## src/rtl/alu_input_ctrl.sv

```systemverilog
// Operand/opcode entry controller for an ALU driven from slide switches and
// push-buttons: each button is synchronized, debounced and edge-detected.

module alu_input_ctrl_debounce #(
  parameter int unsigned DEBOUNCE_CYCLES = 1000000
) (
  input  logic i_clk,
  input  logic i_reset,
  input  logic i_btn,
  output logic o_press
);

  localparam int unsigned CNT_W = (DEBOUNCE_CYCLES > 2) ? $clog2(DEBOUNCE_CYCLES) : 1;
  localparam logic [CNT_W-1:0] CNT_MAX = CNT_W'(DEBOUNCE_CYCLES - 1);

  logic             sync1_q, sync2_q;
  logic             deb_q, deb_d;
  logic             deb_prev_q;
  logic [CNT_W-1:0] cnt_q, cnt_d;

  always_ff @(posedge i_clk or posedge i_reset) begin
    if (i_reset) begin
      sync1_q <= 1'b0;
      sync2_q <= 1'b0;
    end else begin
      sync1_q <= i_btn;
      sync2_q <= sync1_q;
    end
  end

  // Level is accepted on the edge where the mismatch count would reach DEBOUNCE_CYCLES.
  always_comb begin
    cnt_d = '0;
    deb_d = deb_q;
    if (sync2_q != deb_q) begin
      if (cnt_q == CNT_MAX) begin
        deb_d = sync2_q;
      end else begin
        cnt_d = cnt_q + CNT_W'(1);
      end
    end
  end

  always_ff @(posedge i_clk or posedge i_reset) begin
    if (i_reset) begin
      cnt_q      <= '0;
      deb_q      <= 1'b0;
      deb_prev_q <= 1'b0;
    end else begin
      cnt_q      <= cnt_d;
      deb_q      <= deb_d;
      deb_prev_q <= deb_q;
    end
  end

  assign o_press = deb_q & ~deb_prev_q;

endmodule

module alu_input_ctrl #(
  parameter int unsigned NB_DATA         = 8,
  parameter int unsigned NB_OPCODE       = 6,
  parameter int unsigned DEBOUNCE_CYCLES = 1000000
) (
  input  logic                 i_clk,
  input  logic                 i_reset,
  input  logic [NB_DATA-1:0]   i_sw,
  input  logic                 i_btn_a,
  input  logic                 i_btn_b,
  input  logic                 i_btn_op,
  output logic [NB_DATA-1:0]   o_op_1,
  output logic [NB_DATA-1:0]   o_op_2,
  output logic [NB_OPCODE-1:0] o_opcode,
  output logic                 o_valid,
  output logic                 o_update,
  output logic [1:0]           o_state
);

  typedef enum logic [1:0] {
    WAIT_A  = 2'd0,
    WAIT_B  = 2'd1,
    WAIT_OP = 2'd2,
    READY   = 2'd3
  } state_t;

  logic press_a, press_b, press_op;

  alu_input_ctrl_debounce #(.DEBOUNCE_CYCLES(DEBOUNCE_CYCLES)) u_deb_a (
    .i_clk(i_clk), .i_reset(i_reset), .i_btn(i_btn_a), .o_press(press_a)
  );
  alu_input_ctrl_debounce #(.DEBOUNCE_CYCLES(DEBOUNCE_CYCLES)) u_deb_b (
    .i_clk(i_clk), .i_reset(i_reset), .i_btn(i_btn_b), .o_press(press_b)
  );
  alu_input_ctrl_debounce #(.DEBOUNCE_CYCLES(DEBOUNCE_CYCLES)) u_deb_op (
    .i_clk(i_clk), .i_reset(i_reset), .i_btn(i_btn_op), .o_press(press_op)
  );

  state_t               state_q, state_d;
  logic [NB_DATA-1:0]   op1_q, op1_d;
  logic [NB_DATA-1:0]   op2_q, op2_d;
  logic [NB_OPCODE-1:0] opc_q, opc_d;
  logic                 valid_q, upd_q, upd_d;

  // Only the highest-priority event that is legal in the current state acts.
  always_comb begin
    state_d = state_q;
    op1_d   = op1_q;
    op2_d   = op2_q;
    opc_d   = opc_q;
    upd_d   = 1'b0;
    unique case (state_q)
      WAIT_A: begin
        if (press_a) begin
          op1_d   = i_sw;
          state_d = WAIT_B;
        end
      end
      WAIT_B: begin
        if (press_a) begin
          op1_d = i_sw;
        end else if (press_b) begin
          op2_d   = i_sw;
          state_d = WAIT_OP;
        end
      end
      WAIT_OP: begin
        if (press_op) begin
          opc_d   = i_sw[NB_OPCODE-1:0];
          state_d = READY;
          upd_d   = 1'b1;
        end
      end
      READY: begin
        if (press_a) begin
          op1_d   = i_sw;
          state_d = WAIT_B;
        end else if (press_b) begin
          op2_d = i_sw;
          upd_d = 1'b1;
        end else if (press_op) begin
          opc_d = i_sw[NB_OPCODE-1:0];
          upd_d = 1'b1;
        end
      end
      default: state_d = WAIT_A;
    endcase
  end

  always_ff @(posedge i_clk or posedge i_reset) begin
    if (i_reset) begin
      state_q <= WAIT_A;
      op1_q   <= '0;
      op2_q   <= '0;
      opc_q   <= '0;
      valid_q <= 1'b0;
      upd_q   <= 1'b0;
    end else begin
      state_q <= state_d;
      op1_q   <= op1_d;
      op2_q   <= op2_d;
      opc_q   <= opc_d;
      valid_q <= (state_d == READY);
      upd_q   <= upd_d;
    end
  end

  assign o_op_1   = op1_q;
  assign o_op_2   = op2_q;
  assign o_opcode = opc_q;
  assign o_valid  = valid_q;
  assign o_update = upd_q;
  assign o_state  = state_q;

endmodule

```

## config.mk

```make
export PLATFORM = asap7
export DESIGN_NAME = alu_input_ctrl
export DESIGN_NICKNAME = d
export VERILOG_FILES = /design/src/rtl/alu_input_ctrl.sv
export SDC_FILE = /design/constraint.sdc
export NUM_CORES = 1
export LEC_CHECK = 0
export ABC_AREA = 1
export BUFFER_PORTS_ARGS = -buffer_cell BUFx2_ASAP7_75t_R
export CAP_MARGIN = 25
export CELL_PAD_IN_SITES_DETAIL_PLACEMENT = 1
export CELL_PAD_IN_SITES_GLOBAL_PLACEMENT = 1
export CORE_AREA = 2 2 17.5 14.7
export CORNER = TC
export DETAILED_ROUTE_END_ITERATION = 8
export DIE_AREA = 0 0 19.5 16.7
export GPL_TIMING_DRIVEN = 0
export PLACE_DENSITY = 0.74
export SYNTH_ARGS = -nofsm -noshare
export SYNTH_HDL_FRONTEND = slang
export SYNTH_HIERARCHICAL = 1
export SYNTH_MINIMUM_KEEP_SIZE = 0
export SYNTH_SLANG_ARGS = --single-unit
```

## constraint.sdc

```tcl
# times in ps, capacitances in fF
create_clock -name i_clk -period 219 [get_ports i_clk]
set_input_delay 10.95 -clock i_clk [delete_from_list [all_inputs] [get_ports i_clk]]
set_output_delay 10.95 -clock i_clk [all_outputs]
set_load 10 [all_outputs]
```

==> results.yml, run 1 <==
cts:
  clk_pin_slew_ps: 34
  clock-sinks: 98
  numCtsBuffers: 9
  htreeDepth: 3
  tritoncts: "done"
  root_buffer: "BUFx4"
  clock_path_buffers: 2
  clock_latency_ps: 70
detailed_routing:
  top_layer: "M5"
  wl_m2_um: 784
  vias: 6234
  viasPerCell: 6.08
  wl_per_cell_um: 1.94
  drt_first_pass_iters: 4
  drc: 0
  totalWireLength_um: 1980
  wl_m4_um: 88
  ant_nets: 0
  wl_m3_um: 1080
  drt_iter0_markers: 109
yosys:
  ys_warn_count: 35
  synth_cell_types: 27
  synth-xor-area-share_pct: 1.13
  synth_simple_gate_area_share_pct: 34.9
  avgSynthCellArea_um2: 0.139
  synth_seq_area_share_pct: 43.6
  synth_compound_area_share_pct: 14.0
  synth_area_um2: 85.2
  synth_comb_area_leader: "simple AND/OR/NAND/NOR gates"
  syn_inst: 611
  synthAdderAreaFrac_pct: 0
  synth_seq_cells: 98
power:
  switchingPower_uw: 254
  powerDensity_nw_per_um2: 6260
  switching_share_pct: 34.8
  ir_drop_mv: 3.80
  seqPwrFrac_pct: 47.2
  combPwrFrac_pct: 10.5
  clkPwrFrac_pct: 42.3
  p_int_uw: 475
  p_leak_nw: 106
floorplanning:
  core_um2: 192
  initial_core_util_pct: 44.4
  die_h_um: 16.7
  die_area_um2: 326
  rows: 46
  io_pins: 39
  die_x_um: 19.5
cells_and_area:
  diodes: 0
  layout.nets: 941
  fillCellCount: 1426
  drive_gt1_share_pct: 38.7
  post-route-cell-area_um2: 116
  synthToLayoutAreaGrowth_pct: 36.7
timing:
  worstMarginPinSlew_ps: 235
  finClkSkew_ps: 6.31
  slew_headroom_pct: 26.5
  fmax_mhz: 4090
  finalSetupTns_ps: -688
  layout_min_cycle_time_ps: 245
  rsz0062_at_grt: "true"
  setup_viol: 54
  setup_ws_ps: -25.6
  finalCritPeriodShare_pct: 112
  hold_viol: 0
  slew_viol_final: 0
critical_path:
  cp-start-kind: "register"
  critPathKind: "reg2reg"
  timing.critical_path.fanout_max: 4
  end_kind: "register"
  worst_ep_arrival_time_ps: 295
  cp.required_ps: 270
placement:
  port_buffers: 38
  hpwlAfterDp_um: 1190
  gp_congestion: 0.535
  place_area_um2: 95.4
status:
  violations: "setup timing"
  status: "finished, violations left"
global_routing:
  grt.total_usage_pct: 6.76
  grt_overflow: 0
  grt_pass1_wl_um: 2940
  grt_pass1_vias: 5972
  grt_max_degree: 27
flow_run:
  max-cap-violations: 0
worst_hold_path:
  worstHoldPathType: "in2reg"
Yosys cell counts:
library cell / count / area (µm²)
NOR2x1: 96 / 8.40
XNOR2x2: 6 / 0.962
BUFx6f: 1 / 0.146
NOR3x1: 12 / 1.92
TIEHIx1: 4 / 0.175
NOR2x2: 10 / 1.46
INVx5: 1 / 0.102
OA21x2: 12 / 1.22
AND2x2: 18 / 1.57
OR2x2: 3 / 0.262
NAND2x1: 92 / 8.05
BUFx4f: 1 / 0.117
OR2x4: 3 / 0.350
NAND3x1: 27 / 4.33
INVx3: 1 / 0.0729
OAI21x1: 48 / 5.60
DFFASRHQNx1: 98 / 37.1
AOI21x1: 25 / 2.92
INVx1: 97 / 4.24
BUFx2: 1 / 0.0729
AND3x1: 24 / 2.10
OR3x1: 1 / 0.0875
NAND2x2: 8 / 1.17
BUFx3: 3 / 0.262
AO21x1: 9 / 0.787
INVx2: 4 / 0.233
AO31x2: 6 / 1.40
critical path: stages, from the launching register on:
cell	delay, ps
DFFASRHQNx1	77
NOR2x2	26
NAND2x2	21
BUFx3	28
OR2x4	34
NAND2x1	12
AND3x1	25
registers in the layout, indices dropped and copies added (netlist names), 2 cells and up:
| name | cells |
|---|---|
| o_op_1 | 8 |
| o_op_2 | 8 |
| o_opcode | 6 |
| o_state | 2 |
| u_deb_a/cnt_q | 20 |
| u_deb_b/cnt_q | 20 |
| u_deb_op/cnt_q | 20 |
through the flow:
stage	utilization, %	setup slack [ps]	hold slack, ps	total power, mW	instances
3_5_place_dp	49.7	-44.5	16.5	0.411	835
3_3_place_gp	49.7	-40.0	16.5	0.410	835
2_1_floorplan	-	-22.5	0.574	0.398	705
4_1_cts	57.3	-23.6	2.77	0.730	974
6_report	60.7	-25.6	6.96	0.729	1025
5_1_grt	60.7	-33.9	3.83	0.753	1025
area by class of cell:
cell class / count / area [µm²] / area share [%]
buffer: 6 / 0.787 / 0.676
timing repair buffer: 212 / 18.9 / 16.3
tap: 92 / 2.68 / 2.30
tie: 98 / 4.29 / 3.68
inverter: 103 / 4.97 / 4.27
multi-input combinational: 400 / 45.7 / 39.3
clock buffer: 10 / 1.12 / 0.964
clock inverter: 6 / 0.787 / 0.676
sequential: 98 / 37.1 / 31.9
logic make-up (layout without fill, tap and decap cells):
| family | count (synthesis) | after routing |
|---|---|---|
| and+or+nand+nor | 294 | 294 |
| AOI/OAI and AO/OA | 100 | 100 |
| buffers and inverters | 109 | 337 |
| DFF | 98 | 98 |
| xor gates and xnor gates | 6 | 6 |
| other | 4 | 98 |
worst paths after layout:
| path | startpoint | to | depth (start not counted) | slack, ps |
|---|---|---|---|---|
| setup / recovery | u_deb_op/cnt_q[0] | u_deb_op/cnt_q[5] | 6 | -26 |
| hold reg to reg | u_deb_op/sync1_q | u_deb_op/sync2_q | 1 | 43 |
| hold / removal | i_btn_op | u_deb_op/sync1_q | 5 | 7 |
| min in group asynchronous | i_reset | u_deb_b/deb_q | 3 | 17 |
| setup reg to reg | u_deb_op/cnt_q[0] | u_deb_op/cnt_q[5] | 6 | -26 |
| max in group asynchronous | i_reset | o_op_1[4] | 3 | 156 |
placed cells by master (no fill, tap or decap), types with 3 or more instances in the layout:
master | Yosys | final
AND2x2 | 18 | 15
BUFx3 | 3 | 116
XNOR2x2 | 6 | 6
TIEHIx1 | 4 | 98
AND3x1 | 24 | 24
AND2x4 | 0 | 3
NOR3x1 | 12 | 7
AO31x2 | 6 | 6
NOR2x2 | 10 | 17
BUFx4 | 0 | 9
BUFx2 | 1 | 74
NOR3x2 | 0 | 5
AO21x1 | 9 | 9
AOI21x1 | 25 | 25
NAND2x2 | 8 | 38
INVx4 | 0 | 5
OR2x2 | 3 | 3
INVx1 | 97 | 84
INVx3 | 1 | 4
NAND3x1 | 27 | 27
BUFx6f | 1 | 26
INVx2 | 4 | 12
OA21x2 | 12 | 12
OAI21x1 | 48 | 48
NAND2x1 | 92 | 62
NOR2x1 | 96 | 89
DFFASRHQNx1 | 98 | 98
what timing repair did:
action	CTS	global route
endpoints found under the hold margin	53	0
hold buffers	37	0
endpoints found under the setup margin	79	75
gates resized for setup	41	37
cloned	1	0
pin swaps	44	79
setup buffers	85	53
layer usage:
| layer | vias up | global-route usage (%) |
|---|---|---|
| M1 | 2424 | - |
| M2 | 3571 | 15.3 |
| M3 | 208 | 14.5 |
| M4 | 31 | 1.54 |
| M5 | 0 | 1.30 |
| M6 | 0 | 0 |
| M7 | - | 0 |
power groups by stage:
| stage | Clock, mW | Combinational (mW) | Sequential [mW] |
|---|---|---|---|
| 2_1_floorplan | 0 | 0.0420 | 0.356 |
| 3_3_place_gp | 0 | 0.0530 | 0.357 |
| 3_5_place_dp | 0 | 0.0536 | 0.357 |
| 4_1_cts | 0.315 | 0.0706 | 0.344 |
| 5_1_grt | 0.328 | 0.0808 | 0.344 |
| 6_report | 0.308 | 0.0762 | 0.344 |
(Power assumes the default switching activity.)
==> run 2: changes to the inputs <==
--- a/config.mk
+++ b/config.mk
@@ -16,6 +16,7 @@
 export DIE_AREA = 0 0 19.5 16.7
 export GPL_TIMING_DRIVEN = 0
 export PLACE_DENSITY = 0.74
+export REMOVE_ABC_BUFFERS = 1
 export SYNTH_ARGS = -nofsm -noshare
 export SYNTH_HDL_FRONTEND = slang
 export SYNTH_HIERARCHICAL = 1
==> results.yml, run 2 (synthesized netlist as in run 1, its figures left out) <==
status:
  status: "finished, violations left"
  violations: "setup timing"
global_routing:
  grt_max_degree: 27
  grt_pass1_vias: 6101
  grt_overflow: 0
  grt.total_usage_pct: 6.93
  grt_pass1_wl_um: 3000
timing:
  hold_viol: 0
  setup_ws_ps: -27.9
  rsz0062_at_grt: "true"
  fmax_mhz: 4050
  setup_viol: 58
  finalSetupTns_ps: -773
  slew_viol_final: 0
  finClkSkew_ps: 6.03
  hold_ws_ps: 6.03
  slew_headroom_pct: 27.1
  worstMarginPinSlew_ps: 233
  finalCritPeriodShare_pct: 113
  layout_min_cycle_time_ps: 247
cells_and_area:
  fin_cells: 1031
  largestRegisters: "u_deb_a/cnt_q x20, u_deb_b/cnt_q x20, u_deb_op/cnt_q x20"
  post-route-cell-area_um2: 116
  synthToLayoutAreaGrowth_pct: 36.4
  layout.nets: 947
  final_util_pct: 60.5
  layout_commonest_cell: "BUFx3"
  mostFrequentLayoutCells: "BUFx3 (132), DFFASRHQNx1 (98), TIEHIx1 (98)"
  drive_gt1_share_pct: 39.2
  diodes: 0
floorplanning:
  die_h_um: 16.7
  initial_core_util_pct: 44.4
  io_pins: 39
  die_area_um2: 326
  core_um2: 192
  die_x_um: 19.5
  rows: 46
placement:
  place_area_um2: 94.3
  gp_congestion: 0.548
  place_ws_ps: -104
  port_buffers: 38
  hpwlAfterDp_um: 1200
  place_inst: 830
cts:
  numCtsBuffers: 9
  clk_pin_slew_ps: 32
  clock_path_buffers: 2
  tritoncts: "done"
  htreeDepth: 3
  clock_latency_ps: 69
  root_buffer: "BUFx4"
  clock-sinks: 98
power:
  ir_drop_mv: 3.63
  powerDensity_nw_per_um2: 6260
  power_uw: 727
  p_leak_nw: 104
detailed_routing:
  wl_per_cell_um: 1.88
  drt_iter0_markers: 95
  ant_nets: 0
  drc: 0
  totalWireLength_um: 1940
  vias: 6253
  drt_first_pass_iters: 4
  viasPerCell: 6.06
worst_hold_path:
  worstHoldPathType: "in2reg"
critical_path:
  critPathKind: "reg2reg"
  cp.required_ps: 267
  worst_ep_arrival_time_ps: 295
  end_kind: "register"
  timing.critical_path.fanout_max: 5
  cp-start-kind: "register"
flow_run:
  max-cap-violations: 0
==> run 2: cell count changes in the layout (fill, tap and decap cells not counted), sizes merged <==
cell,previous run,this run
BUF,228,236
CKINVDC,1,0
INV,108,107
==> run 2: worst paths after layout <==
check,startpoint,depth (start not counted),slack [ps],endpoint
hold / removal,i_btn_b,5,6,u_deb_b/sync1_q
min in group asynchronous,i_reset,3,16,u_deb_op/cnt_q[12]
setup reg to reg,u_deb_op/cnt_q[4],6,-28,u_deb_op/cnt_q[16]
max in group asynchronous,i_reset,3,155,o_update
hold reg to reg,u_deb_a/sync1_q,1,46,u_deb_a/sync2_q
setup / recovery,u_deb_op/cnt_q[4],6,-28,u_deb_op/cnt_q[16]
==> run 2: critical path, stage by stage, from the launching register on <==
cell and delay [ps]:
DFFASRHQNx1 88, NOR2x1 30, NAND2x2 30, NOR2x2 24, NAND2x2 24, OAI21x1 14
AOI21x1 13
==> run 2: report_power, final <==
part	total (mW)	switching [mW]	internal [mW]
Clock	0.306	0.192	0.114
Sequential	0.344	0.00460	0.340
Combinational	0.0764	0.0498	0.0265
Total	0.727	0.247	0.480
==> run 2: area by class of cell <==
class	count	area, µm²
multi-input cells	400	45.9
clock buffers	12	1.27
fillers	1403	75.7
inverters	103	4.94
repair buffers	224	19.5
well taps	92	2.68
clock inverters	4	0.423
tie cells	98	4.29
flip-flops and latches	98	37.1
==> run 2: routing by layer <==
layer | track usage, % | wire length, µm | up-vias
M7 | 0 | 0 | -
M2 | 15.1 | 781 | 3595
M4 | 1.69 | 76 | 27
M1 | - | - | 2435
M3 | 15.2 | 1050 | 196
M6 | 0 | 0 | 0
M5 | 1.29 | 31 | 0
==> run 2: repair_timing <==
item	4_1_cts	5_1_grt
hold buffers	38	0
gates cloned	1	0
pin swaps	58	65
hold endpoints to repair	29	0
resized for setup	54	28
endpoints found under the setup margin	73	76
setup buffers	106	41
